[src/rtl/core_step_sequencer.sv]
// Phase sequencer for the multi-phase RV32 core: one-cycle enable strobes per
// instruction phase, mul/div stall with timeout, run/step/halt, debug counters.
module core_step_sequencer #(
  parameter int MD_TIMEOUT = 64,
  parameter int CNT_W      = 32
) (
  input  logic             clk,
  input  logic             rst,
  input  logic             run,
  input  logic             step,
  input  logic             halt_req,
  input  logic             is_muldiv,
  input  logic             is_mem,
  input  logic             alu_complete,
  output logic             fetch_en,
  output logic             dec_en,
  output logic             alu_en,
  output logic             md_start,
  output logic             ram_en,
  output logic             reg_en,
  output logic             busy,
  output logic             halted,
  output logic             err_timeout,
  output logic [2:0]       state_o,
  output logic [CNT_W-1:0] cycle_cnt,
  output logic [CNT_W-1:0] retire_cnt
);

  localparam int MD_W = (MD_TIMEOUT > 1) ? $clog2(MD_TIMEOUT) : 1;
  localparam logic [MD_W-1:0] MD_LAST = MD_W'(MD_TIMEOUT - 1);

  typedef enum logic [2:0] {
    S_IDLE    = 3'd0,
    S_FETCH   = 3'd1,
    S_DECODE  = 3'd2,
    S_EXEC    = 3'd3,
    S_MD_WAIT = 3'd4,
    S_MEM     = 3'd5,
    S_WB      = 3'd6,
    S_HALT    = 3'd7
  } state_t;

  state_t            state_q, state_d;
  logic [MD_W-1:0]   md_cnt_q, md_cnt_d;
  logic              err_q, err_d;
  logic              fetch_q, dec_q, alu_q, md_start_q, ram_q, reg_q;
  logic              busy_q, halted_q;
  logic [CNT_W-1:0]  cycle_q, retire_q;

  // Next-state, mul/div wait counter and timeout flag.
  always_comb begin
    state_d  = state_q;
    md_cnt_d = md_cnt_q;
    err_d    = err_q;
    case (state_q)
      S_IDLE: begin
        if (run || step) state_d = S_FETCH;
        else             state_d = S_IDLE;
      end
      S_FETCH:  state_d = S_DECODE;
      S_DECODE: state_d = S_EXEC;
      S_EXEC: begin
        if (is_muldiv) begin
          state_d  = S_MD_WAIT;
          md_cnt_d = {MD_W{1'b0}};
        end else if (is_mem) begin
          state_d = S_MEM;
        end else begin
          state_d = S_WB;
        end
      end
      S_MD_WAIT: begin
        // Completion beats the timeout when both land in the same cycle.
        if (alu_complete) begin
          state_d = S_WB;
        end else if (md_cnt_q == MD_LAST) begin
          state_d = S_HALT;
          err_d   = 1'b1;
        end else begin
          md_cnt_d = md_cnt_q + {{(MD_W-1){1'b0}}, 1'b1};
        end
      end
      S_MEM: state_d = S_WB;
      S_WB: begin
        if (halt_req)  state_d = S_HALT;
        else if (run)  state_d = S_FETCH;
        else           state_d = S_IDLE;
      end
      S_HALT:  state_d = S_HALT;
      default: state_d = S_IDLE;
    endcase
  end

  // State, strobes and counters; strobes are decoded from the next state so
  // they line up with the cycle the state register holds that phase.
  always_ff @(posedge clk) begin
    if (rst) begin
      state_q    <= S_IDLE;
      md_cnt_q   <= {MD_W{1'b0}};
      err_q      <= 1'b0;
      fetch_q    <= 1'b0;
      dec_q      <= 1'b0;
      alu_q      <= 1'b0;
      md_start_q <= 1'b0;
      ram_q      <= 1'b0;
      reg_q      <= 1'b0;
      busy_q     <= 1'b0;
      halted_q   <= 1'b0;
      cycle_q    <= {CNT_W{1'b0}};
      retire_q   <= {CNT_W{1'b0}};
    end else begin
      state_q    <= state_d;
      md_cnt_q   <= md_cnt_d;
      err_q      <= err_d;
      fetch_q    <= (state_d == S_FETCH);
      dec_q      <= (state_d == S_DECODE);
      alu_q      <= (state_d == S_EXEC) || (state_d == S_MD_WAIT);
      md_start_q <= (state_d == S_EXEC) && is_muldiv;
      ram_q      <= (state_d == S_MEM);
      reg_q      <= (state_d == S_WB);
      busy_q     <= (state_d != S_IDLE) && (state_d != S_HALT);
      halted_q   <= (state_d == S_HALT);
      cycle_q    <= cycle_q + {{(CNT_W-1){1'b0}}, busy_q};
      if (state_q == S_WB) retire_q <= retire_q + {{(CNT_W-1){1'b0}}, 1'b1};
      else                 retire_q <= retire_q;
    end
  end

  assign fetch_en    = fetch_q;
  assign dec_en      = dec_q;
  assign alu_en      = alu_q;
  assign md_start    = md_start_q;
  assign ram_en      = ram_q;
  assign reg_en      = reg_q;
  assign busy        = busy_q;
  assign halted      = halted_q;
  assign err_timeout = err_q;
  assign state_o     = state_q;
  assign cycle_cnt   = cycle_q;
  assign retire_cnt  = retire_q;

endmodule

[config.mk]
export PLATFORM = ihp-sg13g2
export DESIGN_NAME = core_step_sequencer
export DESIGN_NICKNAME = d
export VERILOG_FILES = /design/src/rtl/core_step_sequencer.sv
export SDC_FILE = /design/constraint.sdc
export NUM_CORES = 1
export LEC_CHECK = 0
export ABC_AREA = 1
export BUFFER_PORTS_ARGS = -buffer_cell sg13g2_buf_1
export CAP_MARGIN = 20
export CORE_ASPECT_RATIO = 0.75
export CORE_UTILIZATION = 57
export DETAILED_ROUTE_END_ITERATION = 12
export HOLD_SLACK_MARGIN = 0.02
export PLACE_DENSITY = 0.86
export SLEW_MARGIN = 10
export SYNTH_ARGS = -nofsm -noshare
export SYNTH_HDL_FRONTEND = slang
export SYNTH_SLANG_ARGS = --single-unit
[constraint.sdc]
create_clock -name clk -period 5.3 [get_ports clk]
set_input_delay 0.795 -clock clk [delete_from_list [all_inputs] [get_ports clk]]
set_output_delay 0.795 -clock clk [all_outputs]
set_load 0.01 [all_outputs]
==> metrics.txt, run 1 <==
status finished, violations left; failing checks fanout limit; cell row count 25; Arr. time, crit path 2.95 ns; # port buffers 83; placed inst area 8300 um^2; Mapped Cells 462; DR vias 3574; CP max stage cell nor3_1; CP Max Fanout 4; Setup crit end cycle_cnt[30]; CP Launch Point cycle_cnt[0]; Final nets 656; synth top area cells dfrbpq_1, nor3_1, nor2_1; grt total ovfl 0; GRT Util Overall 8.60%; worst-margin pin slew 0.447 ns; Metal2 Wirelength 7310 um; Iter 0 DRT Violations 386; wirelength, routed 13100 um; fin crit period 2.74 ns; starting density of the core 58.5%; Power Dens Cells 153 nW/um^2; Leak 247 nW; Area growth syn-to-layout 23.7%; Synth Register Bits 82; Clock Path Buffers 2; final setup TNS 0 ns; Seq/Total Area, Yosys 56.7%; fin area 8770 um^2; diode count 0; Final period util 51.6%; Clock transition at path regs 0.03 ns; XOR/XNOR Fraction of Synth Area 0%; Placed Cells 629; synth unique cells 22; largest family of logic cells by synthesized area simple AND/OR/NAND/NOR gates; r2r startpoint cycle_cnt[0]; Hold Path Origin md_cnt_q[3]; CTS tree done; Peak VDD IR 0.00250 V; initial antenna violation count 0; CP endpoint kind flip-flop; drt via density 5.42; Hold Buf Count CTS 0; simple-gate portion of the synthesized area 32.5%; Post-DRT Antenna Nets 0; Post-synth top cells inv_1, dfrbpq_1, nor3_1, nor2_1, nand2_1; RSZ-0062 raised after global routing false; top-area cell type share of the netlist area 56.7%; Setup CP Type reg2reg; Worst Path Required 5.52 ns; Worst Setup Start Kind flip-flop; share of layout cells above drive strength 1 4.85%; post-synthesis compound-gate area fraction 3.20%; Resize count post-CTS 0; CP bufs+invs 0; Final Max Tran Viols 0; Worst path max stage delay 0.25 ns; Metal3 wire length 5340 um; Stages on worst setup path 15; CP dominant cell by count nand4_1; clock sink count 82; Layout Cells excl Fill 660; I/O Pins 84; Mapped Avg Cell Area 15.3 um^2; pin count of the biggest net entering global routing 17; Metal4 WL 453 um; mux contribution to synthesized area 0%; Max H-tree Level 4; synthesized area 7090 um^2; pins over their fanout limit 1; Synth warnings 1; TAP cells 0; Main synth FF type dfrbpq_1; Num CTS Buffers 17; vias in the first global route 3420; clk_skew 0.00318 ns; die width 164 um; die height 132 um; worst flop-to-flop path endpoint cycle_cnt[30]; die area 21500 um^2; final worst setup slack 2.56 ns; DP HPWL 10500 um; leading area contributor after synthesis dfrbpq_1; DP Worst Slack 2.62 ns; Pre-antenna DRT Iters 4; MaxCap Viol Count 0; Placeable Area 12100 um^2; Crit path max-delay family simple AND/OR/NAND/NOR gates; number of post-CTS setup repair buffers 0; root buffer cell buf_4; final setup violating endpoints 0; Routed WL per cell 19.9 um; most common cell in the synthesized netlist inv_1; cells on worst reg2reg path 15; Max Clk Rate 366 MHz; DRC 0; Worst-Skew Late Latency 0.33 ns; Post-Route Utilization 72.4%; Worst slew margin 82.2%; worst path cell trace nand2_1 > nor3_1 > nand4_1 > nor3_2 > nand4_1 > nor3_1 > nand4_1 > nor3_2 > nand4_1 > nor3_1 > nand3_1 > nor3_2 > nand3_1 > nand2_1 > nor2_1; reg2reg setup slack 2.56 ns; Final GP Congestion 0.484; first-pass GRT wire length 21400 um; Worst Hold Class reg2reg; Final Hold Fails 0
[worst min path at each step]
stage	endpoint	slack, ns	depth (start not counted)
after global placement	md_cnt_q[3]	0.27	2
after detailed placement	md_cnt_q[3]	0.28	2
after CTS	md_cnt_q[3]	0.29	2
after global routing	md_cnt_q[3]	0.31	2
after floorplan	md_cnt_q[2]	0.26	2
final	md_cnt_q[3]	0.29	2
[sequential cells by signal, summed over array words and instances (netlist names), 3 cells and up]
name / count
cycle_cnt: 32
retire_cnt: 32
md_cnt_q: 6
state_o: 3
[worst register-to-register path, stage by stage, from the launching register on]
cell	delay, ns
dfrbpq_1	0.22
nand2_1	0.09
nor3_1	0.18
nand4_1	0.20
nor3_2	0.16
nand4_1	0.17
nor3_1	0.19
nand4_1	0.21
nor3_2	0.15
nand4_1	0.18
nor3_1	0.25
nand3_1	0.24
nor3_2	0.15
nand3_1	0.13
nand2_1	0.07
nor2_1	0.05
[through the flow]
step	power [W]	hold slack, ns
final	0.00134	0.292
after global routing	0.00139	0.314
after CTS	0.00135	0.292
after detailed placement	0.000949	0.282
after global placement	0.000946	0.274
after floorplan	0.000924	0.265
[final cells by class]
class                           instances  area (um^2)
Multi-Input combinational cell        286         2530
Clock inverter                         14         76.2
Timing Repair Buffer                   94          682
Inverter                               85          474
Sequential cell                        82         4020
Tie cell                               82          595
Clock buffer                           17          392
Fill cell                             567         3340
[cells by family after synthesis]
logic type | count (synthesis)
other cells | 1
buf+inv | 93
simple gates | 262
compound gates | 24
flops | 82
[layer usage]
layer   part of all wire [%]  track usage, %  vias to the layer above
Metal1                     -               -                     1875
Metal2                    56            23.0                     1591
Metal3                    41            12.5                      104
Metal4                   3.4               0                        4
Metal5                  0.27               0                        -
[placed cells by master (no fill, tap or decap), drive strengths merged]
| cell | instances |
|---|---|
| and3 | 3 |
| tiehi | 82 |
| nand4 | 20 |
| nor3 | 94 |
| nor2b | 6 |
| a21oi | 19 |
| nor4 | 1 |
| nand2 | 37 |
| nand3 | 13 |
| buf | 111 |
| nand3b | 1 |
| a221oi | 1 |
| o21ai | 3 |
| inv | 99 |
| dfrbpq | 82 |
| nand2b | 1 |
| and2 | 4 |
| a21o | 1 |
| nor2 | 82 |
[report_power, final]
group / switching [W] / internal [W] / total (W)
Clock: 0.000166 / 0.000235 / 0.000401
Combinational: 0.0000474 / 0.0000216 / 0.0000691
Sequential: 0.0000114 / 0.000861 / 0.000872
No activity file was read; power rests on OpenSTA's default activity.
==> inputs of run 2 (changes only) <==
--- a/config.mk
+++ b/config.mk
@@ -5,14 +5,14 @@
 export SDC_FILE = /design/constraint.sdc
 export NUM_CORES = 1
 export LEC_CHECK = 0
-export ABC_AREA = 1
+export ABC_AREA = 0
 export BUFFER_PORTS_ARGS = -buffer_cell sg13g2_buf_1
 export CAP_MARGIN = 20
 export CORE_ASPECT_RATIO = 0.75
-export CORE_UTILIZATION = 57
+export CORE_UTILIZATION = 56
 export DETAILED_ROUTE_END_ITERATION = 12
 export HOLD_SLACK_MARGIN = 0.02
-export PLACE_DENSITY = 0.86
+export PLACE_DENSITY = 0.84
 export SLEW_MARGIN = 10
 export SYNTH_ARGS = -nofsm -noshare
 export SYNTH_HDL_FRONTEND = slang
==> constraint.sdc (replaced) <==
create_clock -name clk -period 2.86 [get_ports clk]
set_input_delay 0.429 -clock clk [delete_from_list [all_inputs] [get_ports clk]]
set_output_delay 0.429 -clock clk [all_outputs]
set_load 0.01 [all_outputs]
==> run 2 against run 1 <==
  * Largest cell class unchanged
  * Cell count fell by 3.3%
  * Count of clock-buffer cells in the layout did not move
  * Largest power group unchanged
  * First-iteration DRC count fell by 48%
  * Total power rose by 82%
  * Critical path depth fell by 8
  * Register-to-register slack got worse by 1.4 ns
  * The flow still finishes with violations (fanout limit)
  * Fmax rose by 65%
==> metrics.txt, run 2 <==
Sw Share 16.1%; sequential fraction of design power 65.1%; Area growth syn-to-layout 21.2%; top-area cell type share of the netlist area 53.0%; drt via density 5.48; Worst Hold Class reg2reg; Clock Path Buffers 2; Pre-antenna DRT Iters 5; Mapped Avg Cell Area 16.9 um^2; Worst slew margin 83.6%; fillers 632; worst path cell trace nand4_1 > nor4_2 > buf_1 > nand4_1 > buf_1 > or3_1 > a21oi_1; Arr. time, crit path 1.87 ns; number of post-CTS setup repair buffers 0; Final Hold Fails 0; clk_skew 0.00657 ns; cells on worst reg2reg path 7; storage element area 4020 um^2; Leak 285 nW; Post-Route Utilization 69.9%; TAP cells 0; failing checks fanout limit; Synth Register Bits 82; Multi-input gate area 3260 um^2; Routed WL per cell 21.9 um; DRC 0; reg2reg setup slack 1.20 ns; MaxCap Viol Count 0; Resize count post-CTS 0; leading area contributor after synthesis dfrbpq_1; root buffer cell buf_4; DP HPWL 11000 um; Hold Path Origin md_cnt_q[5]; Clock power frac 30.5%; Final nets 634; CP endpoint kind flip-flop; fin crit period 1.66 ns; Synth warnings 1; clock sink count 82; Power Dens Cells 265 nW/um^2; cell row count 26; Main synth FF type dfrbpq_1; cell internal pwr 0.00205 W; Mapped Cells 448; most common cell after layout, fill and taps aside buf_1; DR vias 3498; Peak VDD IR 0.00286 V; Iter 0 DRT Violations 199; pin count of the biggest net entering global routing 17; Worst-Skew Late Latency 0.34 ns; synth unique cells 29; Worst Path Required 3.07 ns; pins over their fanout limit 1; Clock transition at path regs 0.04 ns; Hold Buf Count CTS 0; most frequent cells in the layout buf_1, dfrbpq_1, tiehi, nor2_1, xor2_1; CTS tree done; synthesized area 7580 um^2; first-pass GRT wire length 22100 um; Placeable Area 13200 um^2; Final Max Tran Viols 0; status finished, violations left; r2r startpoint state_o[1]; vias in the first global route 3582; worst-margin pin slew 0.411 ns; wirelength, routed 14000 um; CP max stage cell nand4_1; GRT Util Overall 8.46%; Post-synth top cells dfrbpq_1, nor2_1, xor2_1, nand4_1, nand2_1; die area 23000 um^2; die height 136 um; RSZ-0062 raised after global routing false; Num CTS Buffers 17; CP Max Fanout 8; # port buffers 83; Layout Cells excl Fill 638; Setup CP Type reg2reg; share of layout cells above drive strength 1 3.45%; combinational fraction of design power 4.3%; Net Sw Power 0.000393 W; diode count 0; worst flop-to-flop path endpoint retire_cnt[21]; Crit path max-delay family simple AND/OR/NAND/NOR gates; Max H-tree Level 4; Seq/Total Area, Yosys 53.0%; final setup violating endpoints 0; Setup crit end retire_cnt[21]; Max Clk Rate 602 MHz; grt total ovfl 0; final setup TNS 0 ns; Final GP Congestion 0.503; Placed Cells 607; Final period util 58.1%; synth top area cells dfrbpq_1, nor2_1, xor2_1; die width 169 um; starting density of the core 57.6%; Stages on worst setup path 7; CP bufs+invs 2; I/O Pins 84; initial antenna violation count 0; Worst Setup Start Kind flip-flop; CP Launch Point state_o[1]; most common cell in the synthesized netlist dfrbpq_1; Worst path max stage delay 0.29 ns; Post-DRT Antenna Nets 0
-- run 2: layer usage --
layer | wire length [um] | up-vias | track usage, %
Metal3 | 6340 | 51 | 13.5
Metal2 | 7450 | 1569 | 21.4
Metal1 | - | 1878 | -
Metal4 | 182 | 0 | 0
Metal5 | 0 | - | 0
-- run 2: area by class of cell --
class / instances / share of cell area [%]
flip-flops and latches: 82 / 43.7
multi-input cells: 321 / 35.4
repair buffers: 107 / 8.45
tie cells: 82 / 6.47
clock buffers: 17 / 4.26
inverters: 15 / 0.888
clock inverters: 14 / 0.829
-- run 2: cells by family after synthesis --
group                  synth area share, %
other                               0.0957
AO/OA/AOI/OAI                         4.71
XOR/XNOR                              10.3
AND/OR/NAND/NOR                       27.9
flip-flops                            53.0
buffers and inverters                 4.02
-- run 2: worst min-delay path by stage --
stage          cells past startpoint          end
2_1_floorplan                      2  md_cnt_q[5]
5_1_grt                            3       ram_en
4_1_cts                            3       ram_en
3_3_place_gp                       2  md_cnt_q[5]
6_report                           2  md_cnt_q[5]
3_5_place_dp                       2  md_cnt_q[5]
-- run 2: metrics by stage --
| stage | hold WS (ns) | power (W) | instance area [um^2] | worst slack [ns] |
|---|---|---|---|---|
| after global placement | 0.280 | 0.00171 | 8730 | 1.31 |
| after floorplan | 0.265 | 0.00168 | 8170 | 1.43 |
| after detailed placement | 0.286 | 0.00171 | 8730 | 1.22 |
| after CTS | 0.293 | 0.00245 | 9190 | 1.21 |
| final | 0.294 | 0.00244 | 9190 | 1.20 |
| after global routing | 0.286 | 0.00253 | 9190 | 1.08 |
-- run 2: worst min-delay path: stages (launching register included) --
cell and delay, ns:
dfrbpq_1 0.18, inv_1 0.03, a21oi_1 0.05
-- run 2: power groups by stage --
| stage | sequential (W) | combinational [W] | clock (W) |
|---|---|---|---|
| 2_1_floorplan | 0.00161 | 0.0000702 | 0 |
| 3_3_place_gp | 0.00161 | 0.000101 | 0 |
| 3_5_place_dp | 0.00161 | 0.000103 | 0 |
| 4_1_cts | 0.00159 | 0.000104 | 0.000762 |
| 5_1_grt | 0.00159 | 0.000119 | 0.000817 |
| 6_report | 0.00159 | 0.000106 | 0.000745 |
==> inputs of run 3 (changes only) <==
--- a/config.mk
+++ b/config.mk
@@ -9,10 +9,10 @@
 export BUFFER_PORTS_ARGS = -buffer_cell sg13g2_buf_1
 export CAP_MARGIN = 20
 export CORE_ASPECT_RATIO = 0.75
-export CORE_UTILIZATION = 56
+export CORE_UTILIZATION = 51
 export DETAILED_ROUTE_END_ITERATION = 12
 export HOLD_SLACK_MARGIN = 0.02
-export PLACE_DENSITY = 0.84
+export PLACE_DENSITY = 0.81
 export SLEW_MARGIN = 10
 export SYNTH_ARGS = -nofsm -noshare
 export SYNTH_HDL_FRONTEND = slang
==> constraint.sdc (replaced) <==
create_clock -name clk -period 1.4 [get_ports clk]
set_input_delay 0.21 -clock clk [delete_from_list [all_inputs] [get_ports clk]]
set_output_delay 0.21 -clock clk [all_outputs]
set_load 0.01 [all_outputs]
==> run 3 against run 2 <==
  * The flow still finishes with violations (fanout limit)
  * Worst hold slack got worse by 0.15 ns
  * Worst setup slack got worse by 1.1 ns
  * Final area rose by 7.2%
  * Core utilization decreased by 0.98 points
  * Routed wire length up 6.4%
==> metrics.txt, run 3 (synthesized netlist as in run 2, its figures left out) <==
Arr. time, crit path 1.52 ns; CP Max Fanout 6; Peak VDD IR 0.00968 V; starting density of the core 53.0%; Hold Path Origin is_mem; pins over their fanout limit 1; Final Hold Fails 0; vias in the first global route 3656; I/O Pins 84; drt via density 5.41; Power Dens Cells 607 nW/um^2; worst-margin pin slew 0.295 ns; Worst Setup Start Kind flip-flop; WHS 0.140 ns; storage element area 4020 um^2; DP Worst Slack -0.00980 ns; die area 24700 um^2; Routed WL per cell 22.2 um; Max H-tree Level 4; grt total ovfl 0; DRC 0; TAP cells 0; Area growth syn-to-layout 29.9%; most common cell after layout, fill and taps aside buf_1; Leak 333 nW; die height 141 um; worst flop-to-flop path endpoint retire_cnt[31]; reg2reg setup slack 0.05 ns; Hold Buf Count CTS 0; Clock Path Buffers 2; WHS Endpoint ram_en; die width 176 um; status finished, violations left; Multi-input gate area 3300 um^2; Setup CP Type reg2reg; Post-DRT Antenna Nets 0; share of layout cells above drive strength 1 6.43%; Final GP Congestion 0.503; RSZ-0062 raised after global routing true; Worst Path Required 1.57 ns; first-pass GRT wire length 23400 um; MaxCap Viol Count 0; Worst Hold Class in2reg; Worst-Skew Late Latency 0.30 ns; Max Clk Rate 741 MHz; clk_skew 0.0154 ns; GRT Util Overall 8.26%; Final nets 665; final worst setup slack 0.0501 ns; failing checks fanout limit; fin crit period 1.35 ns; DP HPWL 11300 um; Num CTS Buffers 17; Post-Route Utilization 68.9%; CP endpoint kind flip-flop; initial antenna violation count 0; DR vias 3617; diode count 0; final setup violating endpoints 0; WHS Path Cells 3; CTS tree done; Placeable Area 14300 um^2; overall power 0.00599 W; Iter 0 DRT Violations 207; r2r startpoint retire_cnt[2]; Clock transition at path regs 0.03 ns; Final period util 96.4%; cell row count 27; # port buffers 83; most frequent cells in the layout buf_1, tiehi, dfrbpq_1, nor2_1, xor2_1; root buffer cell buf_8; Pre-antenna DRT Iters 4; wirelength, routed 14900 um; Worst slew margin 88.2%; fillers 678; cells on worst reg2reg path 7; clock sink count 82; Final Max Tran Viols 0; pin count of the biggest net entering global routing 17
run 3: cell count changes in the layout (fill, tap and decap cells not counted), moves of 2 or more:
cell	change
a21oi_1	-3
a21oi_2	+3
buf_1	+19
buf_16	+16
buf_2	+11
buf_8	-15
dfrbpq_1	-2
dfrbpq_2	+2
nor4_1	-2
nor4_2	+2
run 3: layer usage:
layer / wire length, um / share of wire, % / vias up / GRT usage (%)
Metal5: 0 / 0 / - / 0
Metal4: 392 / 2.6 / 0 / 0
Metal3: 6300 / 42 / 79 / 12.6
Metal2: 8170 / 55 / 1600 / 21.5
Metal1: - / - / 1938 / -
run 3: stage by stage:
step,instance area [um^2],instances,setup TNS (ns)
after floorplan,8190,529,0
after global placement,8890,628,0
after detailed placement,8890,628,-0.00980
after CTS,9710,659,0
after global routing,9850,669,-0.592
final,9850,669,0
run 3: layout make-up:
class / count / share of cell area [%]
clock buffer: 17 / 7.61
clock inverter: 14 / 0.773
inverter: 15 / 0.829
multi-input combinational: 321 / 33.5
sequential: 82 / 40.8
tie: 82 / 6.04
timing repair buffer: 138 / 10.4
run 3: worst max-delay path, cell delays in order, from the launching register on:
cell and delay (ns):
dfrbpq_2 0.20, nand4_1 0.18, nor4_2 0.25, nand4_1 0.16, buf_2 0.13, buf_2 0.09, or3_1 0.15, a21oi_2 0.07
run 3: how the worst max path moves through the flow:
stage                         from        endpoint  slack, ns  depth (start not counted)
floorplan               state_o[1]  retire_cnt[30]   0.000004                          6
global placement    retire_cnt[11]  retire_cnt[25]       0.04                          6
detailed placement  retire_cnt[11]  retire_cnt[25]      -0.01                          6
CTS                 retire_cnt[11]  retire_cnt[25]     0.0007                          6
global route         retire_cnt[0]  retire_cnt[31]      -0.07                          7
finish               retire_cnt[2]  retire_cnt[31]       0.05                          7
run 3: timing repair:
item | in CTS | in global routing
setup endpoints to repair | 1 | 25
pin swaps | 1 | 8
resized for setup | 0 | 16
setup buffers | 0 | 10
run 3: report_power, final:
| part | switching, W | internal, W | total [W] |
|---|---|---|---|
| Combinational | 0.000158 | 0.0000828 | 0.000240 |
| Clock | 0.000758 | 0.00174 | 0.00250 |
| Sequential | 0.0000211 | 0.00323 | 0.00325 |
| Total | 0.000936 | 0.00505 | 0.00599 |
